$ cat config.mk
export PLATFORM = ihp-sg13g2
export DESIGN_NAME = dca_lsu_rdata_unpacker
export DESIGN_NICKNAME = d
export VERILOG_FILES = /design/src/rtl/dca_lsu_rdata_unpacker.sv
export SDC_FILE = /design/constraint.sdc
export NUM_CORES = 1
export LEC_CHECK = 0
export BUFFER_PORTS_ARGS = -buffer_cell sg13g2_buf_2
export CORE_MARGIN = 20
export CORE_UTILIZATION = 52
export CTS_BUF_LIST = sg13g2_buf_2 sg13g2_buf_4 sg13g2_buf_8
export DETAILED_ROUTE_END_ITERATION = 7
export PLACE_DENSITY = 0.86
export SYNTH_ARGS = -nofsm -noshare
export SYNTH_HDL_FRONTEND = slang
export SYNTH_SLANG_ARGS = --single-unit
$ cat constraint.sdc
create_clock -name clk -period 5.4 [get_ports clk]
set_input_delay 1.08 -clock clk [delete_from_list [all_inputs] [get_ports clk]]
set_output_delay 1.08 -clock clk [all_outputs]
set_load 0.1 [all_outputs]
$ cat src/rtl/dca_lsu_rdata_unpacker.sv
// Assembles AXI R-channel beats of one row-sized load into a tensor row and writes it to the row buffer.
// Optional build macro DCA_LSU_RDATA_ERR_SQUASH_EN: rows that saw an error response are dropped instead of written.
module dca_lsu_rdata_unpacker #(
    parameter  int BW_AXI_DATA   = 32,
    parameter  int BW_TENSOR_ROW = 128,
    parameter  int BW_ROW_INDEX  = 6,
    localparam int ROW_BEATS     = BW_TENSOR_ROW / BW_AXI_DATA,
    localparam int BW_BEAT       = $clog2(ROW_BEATS) + 1
) (
    input  logic                       clk,
    input  logic                       rst,
    input  logic                       enable,
    input  logic                       clear,
    input  logic                       txn_valid,
    output logic                       txn_ready,
    input  logic [BW_ROW_INDEX-1:0]    txn_row_index,
    input  logic [BW_BEAT-1:0]         txn_num_beats,
    input  logic                       rvalid,
    output logic                       rready,
    input  logic [BW_AXI_DATA-1:0]     rdata,
    input  logic [1:0]                 rresp,
    input  logic                       rlast,
    output logic                       row_wvalid,
    input  logic                       row_wready,
    output logic [BW_TENSOR_ROW-1:0]   row_wdata,
    output logic [BW_TENSOR_ROW/8-1:0] row_wstrb,
    output logic [BW_ROW_INDEX-1:0]    row_windex,
    output logic                       busy,
    output logic                       err_resp,
    output logic                       err_last
);

    localparam int LANE_BYTES = BW_AXI_DATA / 8;

    typedef enum logic [1:0] {
        S_IDLE    = 2'd0,
        S_COLLECT = 2'd1,
        S_EMIT    = 2'd2
    } state_t;

    state_t               state;
    state_t               state_nxt;
    logic [BW_BEAT-1:0]   beat_cnt;
    logic [BW_BEAT-1:0]   nb;
    logic                 row_resp_err;
    logic                 txn_hs;
    logic                 r_hs;
    logic                 final_beat;
    logic                 beat_err;
    logic                 squash_row;

    // A zero or oversized beat count from the sequencer means "one full row".
    function automatic logic [BW_BEAT-1:0] sat_beats(input logic [BW_BEAT-1:0] n);
        if (n == '0 || n > BW_BEAT'(ROW_BEATS))
            return BW_BEAT'(ROW_BEATS);
        else
            return n;
    endfunction

    assign txn_hs     = txn_valid & txn_ready;
    assign r_hs       = rvalid & rready;
    assign final_beat = (beat_cnt == nb - BW_BEAT'(1));
    assign beat_err   = (rresp != 2'b00);
    assign busy       = (state != S_IDLE);

`ifdef DCA_LSU_RDATA_ERR_SQUASH_EN
    assign squash_row = row_resp_err | beat_err;
`else
    assign squash_row = 1'b0;
`endif

    always_ff @(posedge clk or posedge rst) begin
        if (rst)
            state <= S_IDLE;
        else
            state <= state_nxt;
    end

    // Handshake outputs depend on state only (plus enable/clear on the descriptor side),
    // so there is no path from rvalid to rready or from row_wready to row_wvalid.
    always_comb begin
        state_nxt  = state;
        txn_ready  = 1'b0;
        rready     = 1'b0;
        row_wvalid = 1'b0;
        case (state)
            S_IDLE: begin
                txn_ready = enable & ~clear & ~rst;
                if (txn_valid && txn_ready)
                    state_nxt = S_COLLECT;
            end
            S_COLLECT: begin
                rready = 1'b1;
                if (rvalid && final_beat)
                    state_nxt = squash_row ? S_IDLE : S_EMIT;
            end
            S_EMIT: begin
                row_wvalid = 1'b1;
                if (row_wready)
                    state_nxt = S_IDLE;
            end
            default: state_nxt = S_IDLE;
        endcase
        if (clear)
            state_nxt = S_IDLE;
    end

    always_ff @(posedge clk or posedge rst) begin
        if (rst) begin
            beat_cnt     <= '0;
            nb           <= '0;
            row_resp_err <= 1'b0;
            err_resp     <= 1'b0;
            err_last     <= 1'b0;
            row_wdata    <= '0;
            row_wstrb    <= '0;
            row_windex   <= '0;
        end else if (clear) begin
            beat_cnt     <= '0;
            row_resp_err <= 1'b0;
            err_resp     <= 1'b0;
            err_last     <= 1'b0;
        end else if (txn_hs) begin
            row_windex   <= txn_row_index;
            nb           <= sat_beats(txn_num_beats);
            row_wstrb    <= '0;
            beat_cnt     <= '0;
            row_resp_err <= 1'b0;
        end else if (r_hs) begin
            // Lanes beyond the last beat keep their previous contents; only their strobes stay low.
            for (int i = 0; i < ROW_BEATS; i++) begin
                if (beat_cnt == BW_BEAT'(i)) begin
                    row_wdata[i*BW_AXI_DATA +: BW_AXI_DATA] <= rdata;
                    row_wstrb[i*LANE_BYTES +: LANE_BYTES]   <= '1;
                end
            end
            beat_cnt <= beat_cnt + BW_BEAT'(1);
            if (beat_err) begin
                row_resp_err <= 1'b1;
                err_resp     <= 1'b1;
            end
            // Beat count governs sequencing; rlast is only cross-checked.
            if (rlast != final_beat)
                err_last <= 1'b1;
        end
    end

endmodule
==> results_dict.tcl, run 1 <==
set metrics [dict create \
    h-tree-depth 5 \
    rows 37 \
    power_per_cell_area_nw_per_um2 253.2 \
    drv_fanout 1 \
    vias 3954 \
    status "complete, but fails checks" \
    intPower_mw 2.504 \
    cp_num_cells 4 \
    antenna_found_initial 0 \
    fin_skew_ns 0.005937 \
    worstSetupPathType "in -> out" \
    ys_top_cells_by_area "dfrbpq_1, mux2_1, buf_8" \
    grt_max_degree 17 \
    flow.area_growth_from_synthesis_pct 27.43 \
    cts_resized 0 \
    netlist.area_leader.share 0.6652 \
    rsz0062_at_grt "false" \
    setup_viol 0 \
    yosysMostFrequentCell "dfrbpq_1" \
    ys.warnings.count 1 \
    nWellTaps 0 \
    synth_cell_type_count 29 \
    grt.total_usage 0.09166 \
    ant_nets 0 \
    cpMaxStageDelayCell "buf_2" \
    instances_no_fill 675 \
    grt-ovfl-total 0 \
    path_cells "buf_2 > nor3_1 > and3_1 > buf_2" \
    io_buffers 206 \
    drt-vias-per-instance 5.858 \
    clock_sinks 148 \
    final_hold_viol_count 0 \
    critPathMaxStageDelay_ns 0.22 \
    syn_inst 394 \
    grt_pass1_wl_um 34640 \
    violations "fanout limit" \
    boundaryPins 207 \
    drc 0 \
    hold_buffers 0 \
    syn_nets 445 \
    synth_commonest_cells "dfrbpq_1, mux2_1, buf_1, buf_8" \
    cts_buffer_depth 3 \
    swShare 0.2878 \
    cp-start-kind "input port" \
    path_delay_family "simple AND/OR/NAND/NOR gates" \
    dr.pass1.iters 4 \
    ys_ff_latch 148 \
    netlist_area_um2 10900 \
    drive_gt1_frac 0.3881 \
    p_seq_frac 0.491 \
    layout.nets 716 \
    period_minus_slack_ns 2.829 \
    yosysSeqAreaShare 0.6652 \
    syn_area_per_cell_um2 27.66 \
    cap_violations 0 \
    drt_iter0_drc 267 \
    cts_setup_buffers 0 \
    gp_congestion 0.5800 \
    clockRootBuffer "buf_8" \
    cts_tree "built" \
    worstPathMaxFanout 3 \
    clk_latency_ns 0.30 \
    dp.cells 614 \
    synth_ff_type "dfrbpq_1" \
    power.switching_mw 1.012 \
    die_height_um 184.8 \
    ff2ff_path_depth 6 \
    hp-class "reg -> reg" \
    path_clk_slew_ns 0.02 \
    start_util 0.5394 \
    grt_pass1_vias 4378 \
    core_um2 20210 \
    post-route-period-util 0.5239 \
    metal2Wirelength_um 13130 \
    slew_viol_final 0 \
    p_leak_nw 515.0 \
    required_ns 4.32 \
    diodes 0 \
    wl_per_cell_um 34.79 \
    clkPwrFrac 0.287 \
    post-dp-hpwl_um 18250 \
    tns_ns 0 \
    crit_path_end_kind "primary output" \
    crit_top_cell "buf_2" \
    drt-total-wl_um 23480 \
    synth_top_cell_by_area "dfrbpq_1" \
    dr_wl_metal3_um 10190 \
    tightest_slew_ns 0.7489 \
    wl_metal4_um 160 \
    relSlewSlack 0.7013 \
    crit_buf_inv 2 \
    combPwrFrac 0.222 \
    die_x_um 184.8 \
    peakVddDrop_mv 2.382 \
    clock.fmax_mhz 353.5 \
    arrival_ns 1.75 \
    cts_made_buffers 49 \
    die-area_um2 34140 \
    hold_depth 2 \
]
cell usage in the layout (no fill, tap or decap), drive strengths merged:
| cell type | count |
|---|---|
| buf | 302 |
| dfrbpq | 148 |
| mux2 | 134 |
| inv | 22 |
| nor3 | 10 |
| o21ai | 9 |
| a21oi | 6 |
| nand2b | 6 |
| nor2b | 5 |
| nor4 | 5 |
| xnor2 | 4 |
| nor2 | 4 |
| nand2 | 4 |
| and2 | 3 |
| nand3b | 3 |
| or2 | 2 |
| or3 | 2 |
| xor2 | 1 |
| a221oi | 1 |
| nand4 | 1 |
| and3 | 1 |
| a21o | 1 |
| nand3 | 1 |
sequential cells by signal (all words and copies together) (netlist names):
| name | count |
|---|---|
| row_wdata | 128 |
| row_windex | 6 |
| row_wstrb | 4 |
| beat_cnt | 3 |
| nb | 3 |
| state | 2 |
| err_last | 1 |
| err_resp | 1 |
power by group through the flow:
stage / registers (mW) / clock network, mW / logic [mW]
after CTS: 1.73 / 1.02 / 0.784
after global placement: 1.73 / 0 / 0.774
after detailed placement: 1.74 / 0 / 0.784
after global routing: 1.74 / 1.08 / 0.802
final: 1.73 / 1.01 / 0.779
after floorplan: 2.20 / 0 / 0.150
metal layers:
layer | vias to the layer above | track usage | part of all wire
Metal3 | 33 | 0.1396 | 0.43
Metal4 | 0 | 0 | 0.0068
Metal1 | 2039 | - | -
Metal5 | - | 0 | 0
Metal2 | 1882 | 0.2384 | 0.56
metrics by stage:
stage	worst slack (ns)	utilization	total power, mW	hold slack [ns]	instance area (µm²)
global placement	2.566	0.6269	2.506	0.2817	12670
global route	2.506	0.6873	3.617	0.3251	13890
floorplan	0.3305	-	2.354	0.2806	10900
finish	2.571	0.6873	3.517	0.3071	13890
detailed placement	2.503	0.6269	2.522	0.3014	12670
CTS	2.574	0.6873	3.536	0.3098	13890
worst min-delay path, delay by kind of cell, from the launching register on:
| kind | cells | cell delay [ns] |
|---|---|---|
| compound gates | 1 | 0.05 |
| buf+inv | 1 | 0.04 |
| flops | 1 | 0.18 |
layout make-up:
class	instances	area, µm²
Inverter	10	54.43
Fill cell	857	6318
Multi-Input combinational cell	203	3153
Sequential cell	148	7250
Clock buffer	49	1156
Clock inverter	12	65.32
Timing Repair Buffer	253	2210
cell families after synthesis:
kind of cell / synth area share
buffers and inverters: 0.04545
xor gates and xnor gates: 0.006659
AOI/OAI and AO/OA: 0.01498
and+or+nand+nor: 0.04412
muxes: 0.2236
DFF: 0.6652
final timing paths:
check / startpoint / slack, ns / endpoint
max: clear / 2.57 / txn_ready
min reg2reg: err_resp$_DFFE_PP0P_ / 0.31 / err_resp$_DFFE_PP0P_
min in group asynchronous: rst / 1.24 / row_wstrb[2]$_DFFE_PP0P_
min: err_resp$_DFFE_PP0P_ / 0.31 / err_resp$_DFFE_PP0P_
max in group asynchronous: rst / 3.00 / row_wstrb[10]$_DFFE_PP0P_
max reg2reg: state[1]$_DFFE_PP0P_ / 3.47 / row_wdata[64]$_DFFE_PP0P_
(Power assumes the default switching activity.)
==> run 2: changes to the inputs <==
--- a/config.mk
+++ b/config.mk
@@ -5,12 +5,13 @@
 export SDC_FILE = /design/constraint.sdc
 export NUM_CORES = 1
 export LEC_CHECK = 0
+export ABC_AREA = 1
 export BUFFER_PORTS_ARGS = -buffer_cell sg13g2_buf_2
 export CORE_MARGIN = 20
-export CORE_UTILIZATION = 52
+export CORE_UTILIZATION = 47
 export CTS_BUF_LIST = sg13g2_buf_2 sg13g2_buf_4 sg13g2_buf_8
 export DETAILED_ROUTE_END_ITERATION = 7
-export PLACE_DENSITY = 0.86
+export PLACE_DENSITY = 0.82
 export SYNTH_ARGS = -nofsm -noshare
 export SYNTH_HDL_FRONTEND = slang
 export SYNTH_SLANG_ARGS = --single-unit
==> constraint.sdc (replaced) <==
create_clock -name clk -period 2.6 [get_ports clk]
set_input_delay 0.52 -clock clk [delete_from_list [all_inputs] [get_ports clk]]
set_output_delay 0.52 -clock clk [all_outputs]
set_load 0.1 [all_outputs]
==> results_dict.tcl, run 2 <==
set metrics [dict create \
    status "complete, but fails checks" \
    violations "fanout limit" \
    drt_iter0_drc 257 \
    die_height_um 191.0 \
    nWellTaps 0 \
    netlist.area_leader.share 0.6763 \
    dr.pass1.iters 4 \
    ys.warnings.count 1 \
    slew_viol_final 0 \
    combPwrFrac 0.211 \
    ant_nets 0 \
    clockRootBuffer "buf_8" \
    synth_top_cell_by_area "dfrbpq_1" \
    die_x_um 191.0 \
    rows 39 \
    final_hold_viol_count 0 \
    fin_ws_ns 0.9593 \
    largest_register "row_wdata" \
    worstPathMaxFanout 5 \
    dp_slack_ns 0.8335 \
    largest_reg_flops 128 \
    r2r_slack_ns 1.11 \
    whs_ns 0.2856 \
    tightest_slew_ns 0.3355 \
    syn_inst 566 \
    period_minus_slack_ns 1.641 \
    layout_common_cells "buf_2, dfrbpq_1, nand2_1" \
    p_leak_nw 625.0 \
    gp_congestion 0.5807 \
    synth_commonest_cells "dfrbpq_1, nand2_1, o21ai_1, inv_1, buf_1" \
    io_buffers 206 \
    top_regs "row_wdata: 128 flops, row_windex: 6 flops, row_wstrb: 4 flops" \
    flow.area_growth_from_synthesis_pct 30.24 \
    worstSetupPathType "in -> out" \
    cts_buffer_depth 3 \
    vias 4742 \
    clock.fmax_mhz 609.5 \
    h-tree-depth 5 \
    cts_made_buffers 49 \
    drv_fanout 1 \
    intPower_mw 5.112 \
    cp-start-kind "input port" \
    peakVddDrop_mv 8.909 \
    drt-total-wl_um 24300 \
    cts_resized 0 \
    power.total_mw 7.173 \
    cts_setup_buffers 0 \
    hold_depth 2 \
    ff2ff_path_depth 10 \
    drt-vias-per-instance 5.514 \
    drive_gt1_frac 0.3070 \
    wl_per_cell_um 28.26 \
    cts_tree "built" \
    tns_ns 0 \
    arrival_ns 1.12 \
    hold_end "row_wdata[22]$_DFFE_PP0P_" \
    ys_ff_latch 148 \
    grt_pass1_vias 4843 \
    clk_latency_ns 0.30 \
    rsz0062_at_grt "false" \
    setup_viol 0 \
    r2r-end "row_wdata[124]$_DFFE_PP0P_" \
    synth_ff_type "dfrbpq_1" \
    core_um2 22220 \
    clkPwrFrac 0.294 \
    diodes 0 \
    swShare 0.2872 \
    syn_area_per_cell_um2 18.94 \
    power.switching_mw 2.060 \
    grt-ovfl-total 0 \
    power_per_cell_area_nw_per_um2 513.7 \
    ys_top_cells_by_area "dfrbpq_1, o21ai_1, nand2_1" \
    hp-class "reg -> reg" \
    p_seq_frac 0.495 \
    crit_path_end_kind "primary output" \
    clock_sinks 148 \
    yosysSeqAreaShare 0.6763 \
    final_util 0.6285 \
    post-dp-hpwl_um 19140 \
    required_ns 2.08 \
    netlist_area_um2 10720 \
    grt_pass1_wl_um 35620 \
    rr_startpoint "state[0]$_DFFE_PP0P_" \
    path_clk_slew_ns 0.02 \
    hold_path.startpoint "row_wdata[22]$_DFFE_PP0P_" \
    syn_nets 617 \
    fin_skew_ns 0.01029 \
    yosysMostFrequentCell "dfrbpq_1" \
    post-route-period-util 0.6310 \
    layout_commonest_cell "buf_2" \
    boundaryPins 207 \
    grt_max_degree 17 \
    n_fill_cell 1065 \
    antenna_found_initial 0 \
    synth_cell_type_count 22 \
    layout.nets 901 \
    grt.total_usage 0.08762 \
    relSlewSlack 0.8662 \
    start_util 0.4825 \
    drc 0 \
    die-area_um2 36490 \
    hold_buffers 0 \
    cap_violations 0 \
]
==> run 2: changes by cell type after synthesis, sizes merged, moves of 6 or more <==
| cell | before | now |
|---|---|---|
| buf | 33 | 41 |
| inv | 10 | 53 |
| mux2 | 134 | 6 |
| nand2 | 4 | 141 |
| nand3 | 1 | 7 |
| nor2 | 4 | 11 |
| o21ai | 9 | 134 |
==> run 2: power by group through the flow <==
| stage | Combinational [mW] | Sequential, mW | Clock, mW |
|---|---|---|---|
| after CTS | 1.52 | 3.55 | 2.12 |
| after global routing | 1.57 | 3.57 | 2.23 |
| final | 1.51 | 3.55 | 2.11 |
| after global placement | 1.50 | 3.57 | 0 |
| after floorplan | 0.335 | 4.42 | 0 |
| after detailed placement | 1.52 | 3.57 | 0 |
==> run 2: cell type report <==
cell class | instances | area [µm²] | area share
flip-flops and latches | 148 | 7250 | 0.5192
repair buffers | 274 | 2422 | 0.1735
clock buffers | 49 | 1156 | 0.08277
multi-input cells | 324 | 2774 | 0.1987
inverters | 53 | 295.7 | 0.02118
clock inverters | 12 | 65.32 | 0.004678
==> run 2: through the flow <==
step,std cells,area (µm²)
after floorplan,566,10730
after global placement,799,12740
after detailed placement,799,12740
after CTS,860,13960
after global routing,860,13960
final,860,13960
==> run 2: worst max path at each step <==
stage	startpoint	end	slack, ns	depth (start not counted)
6_report	clear	txn_ready	0.96	6
5_1_grt	clear	txn_ready	0.89	6
2_1_floorplan	rst	txn_ready	0.48	2
4_1_cts	clear	txn_ready	0.95	6
3_3_place_gp	rvalid	row_wdata[35]$_DFFE_PP0P_	0.91	7
3_5_place_dp	rvalid	row_wdata[21]$_DFFE_PP0P_	0.83	7
==> run 2: per-layer routing <==
layer / vias to the layer above / wire length [µm] / GRT usage
Metal1: 2525 / - / -
Metal2: 2149 / 13440 / 0.2319
Metal3: 68 / 10330 / 0.1306
Metal4: 0 / 535 / 0
Metal5: - / 0 / 0
==> run 2: cell families (layout without fill, tap and decap cells) <==
| group | Yosys count | in the layout | share of synthesized area |
|---|---|---|---|
| simple gates | 170 | 170 | 0.1205 |
| xor+xnor | 5 | 5 | 0.006769 |
| flops | 148 | 148 | 0.6763 |
| mux | 6 | 6 | 0.01015 |
| compound gates | 143 | 143 | 0.1213 |
| buf+inv | 94 | 388 | 0.06499 |
==> run 2: worst max-delay path, cell delays in order <==
cell and delay, ns:
buf_2 0.09, inv_1 0.06, nand3_1 0.11, inv_1 0.06
and3_1 0.16, buf_16 0.11
==> run 3: changes to the inputs <==
--- a/config.mk
+++ b/config.mk
@@ -8,10 +8,10 @@
 export ABC_AREA = 1
 export BUFFER_PORTS_ARGS = -buffer_cell sg13g2_buf_2
 export CORE_MARGIN = 20
-export CORE_UTILIZATION = 47
+export CORE_UTILIZATION = 52
 export CTS_BUF_LIST = sg13g2_buf_2 sg13g2_buf_4 sg13g2_buf_8
 export DETAILED_ROUTE_END_ITERATION = 7
-export PLACE_DENSITY = 0.82
+export PLACE_DENSITY = 0.86
 export SYNTH_ARGS = -nofsm -noshare
 export SYNTH_HDL_FRONTEND = slang
 export SYNTH_SLANG_ARGS = --single-unit
==> constraint.sdc (replaced) <==
create_clock -name clk -period 1.63 [get_ports clk]
set_input_delay 0.326 -clock clk [delete_from_list [all_inputs] [get_ports clk]]
set_output_delay 0.326 -clock clk [all_outputs]
set_load 0.1 [all_outputs]
==> results_dict.tcl, run 3 (same netlist as run 2, synthesis figures left out) <==
set metrics [dict create \
    status "complete, but fails checks" \
    violations "fanout limit" \
    worstSetupPathType "reg -> out" \
    wl_metal4_um 1104 \
    required_ns 1.30 \
    n_fill_cell 837 \
    largest_reg_flops 128 \
    dp_slack_ns 0.1884 \
    crit_top_cell "inv_1" \
    boundaryPins 207 \
    die_height_um 183.6 \
    top_usage_layer "Metal2" \
    antenna_found_initial 0 \
    grt.total_usage 0.1017 \
    cap_violations 0 \
    flow.area_growth_from_synthesis_pct 30.89 \
    cts_made_buffers 49 \
    fin_skew_ns 0.006097 \
    slew_viol_final 0 \
    drc 0 \
    p_leak_nw 493.5 \
    rsz0062_at_grt "false" \
    grt_pass1_wl_um 38730 \
    io_buffers 206 \
    path_cells "inv_1 > nand3_1 > inv_1 > and3_1 > buf_16" \
    critPathMaxStageDelay_ns 0.20 \
    metal3_usage 0.1394 \
    clk_latency_ns 0.30 \
    path_delay_family "simple AND/OR/NAND/NOR gates" \
    post-dp-hpwl_um 20240 \
    peakVddDrop_mv 11.26 \
    period_minus_slack_ns 1.417 \
    clockRootBuffer "buf_8" \
    tightest_slew_ns 0.2392 \
    hp-class "in -> reg" \
    cp-start-kind "flip-flop" \
    start_util 0.5359 \
    setup_viol 0 \
    grt_pass1_vias 5225 \
    instances_no_fill 866 \
    final_hold_viol_count 0 \
    cts_buffer_depth 3 \
    die-area_um2 33710 \
    drt-total-wl_um 25790 \
    tns_ns 0 \
    arrival_ns 1.09 \
    metal2Wirelength_um 14580 \
    relSlewSlack 0.9046 \
    layout.nets 907 \
    drv_fanout 1 \
    worstPathMaxFanout 4 \
    crit_buf_inv 3 \
    nWellTaps 0 \
    ant_nets 0 \
    h-tree-depth 5 \
    drt-vias-per-instance 6.000 \
    wl_per_cell_um 29.78 \
    top_regs "row_wdata: 128 flops, row_windex: 6 flops, row_wstrb: 4 flops" \
    cts_setup_buffers 0 \
    fin_ws_ns 0.2130 \
    dr.pass1.iters 7 \
    die_x_um 183.6 \
    grt-ovfl-total 0 \
    gp_congestion 0.5743 \
    hold_buffers 0 \
    drive_gt1_frac 0.3129 \
    metal2_usage 0.2795 \
    path_clk_slew_ns 0.02 \
    power.total_mw 11.50 \
    layout_common_cells "buf_2, dfrbpq_1, nand2_1" \
    grt_max_degree 17 \
    power_per_cell_area_nw_per_um2 819.2 \
    dp.cells 805 \
    cts_resized 0 \
    clock_sinks 148 \
    crit_path_end_kind "primary output" \
    whs_ns 0.2014 \
    final_util 0.7014 \
    core_um2 20010 \
    clock.fmax_mhz 705.7 \
    rows 37 \
    hold_path.startpoint "clear" \
    cts_tree "built" \
    cpMaxStageDelayCell "dfrbpq_1" \
    grt_util_metal4 0.005361 \
    rr_startpoint "state[0]$_DFFE_PP0P_" \
    cp-startpoint "state[1]$_DFFE_PP0P_" \
    drt_iter0_drc 397 \
    layout_commonest_cell "buf_2" \
    post-route-period-util 0.8693 \
    largest_register "row_wdata" \
    dr_wl_metal3_um 10090 \
    fin_area_um2 14030 \
    r2r_slack_ns 0.26 \
    place_area_um2 12810 \
    vias 5196 \
    diodes 0 \
]
==> run 3: cell count changes in the layout (fill, tap and decap cells not counted), sizes merged <==
cell  previous run  this run
buf            323       329
==> run 3: area by class of cell <==
type                       count  area (µm²)  share of cell area
clock buffer                  49        1156             0.08236
multi-input combinational    324        2774              0.1977
timing repair buffer         280        2484              0.1770
sequential                   148        7250              0.5167
clock inverter                12       65.32            0.004655
inverter                      53       303.0             0.02159
==> run 3: final timing paths <==
check,endpoint,depth (start not counted)
worst max-delay path,txn_ready,5
worst min-delay path,err_resp$_DFFE_PP0P_,2
worst max register to register,row_wdata[112]$_DFFE_PP0P_,8
worst min register to register,row_wdata[83]$_DFFE_PP0P_,2
max in group asynchronous,row_wdata[74]$_DFFE_PP0P_,6
min in group asynchronous,nb[0]$_DFFE_PP0P_,2
==> run 3: layer usage <==
metal   vias to the layer above  share of wire
Metal2                     2462           0.57
Metal4                        4          0.043
Metal3                      199           0.39
Metal5                        -        0.00019
Metal1                     2531              -
==> run 3: power breakdown <==
group / internal, mW / total [mW] / switching (mW)
clock: 2.22 / 3.37 / 1.15
sequential: 5.50 / 5.68 / 0.176
combinational: 0.434 / 2.45 / 2.02
total: 8.16 / 11.5 / 3.34
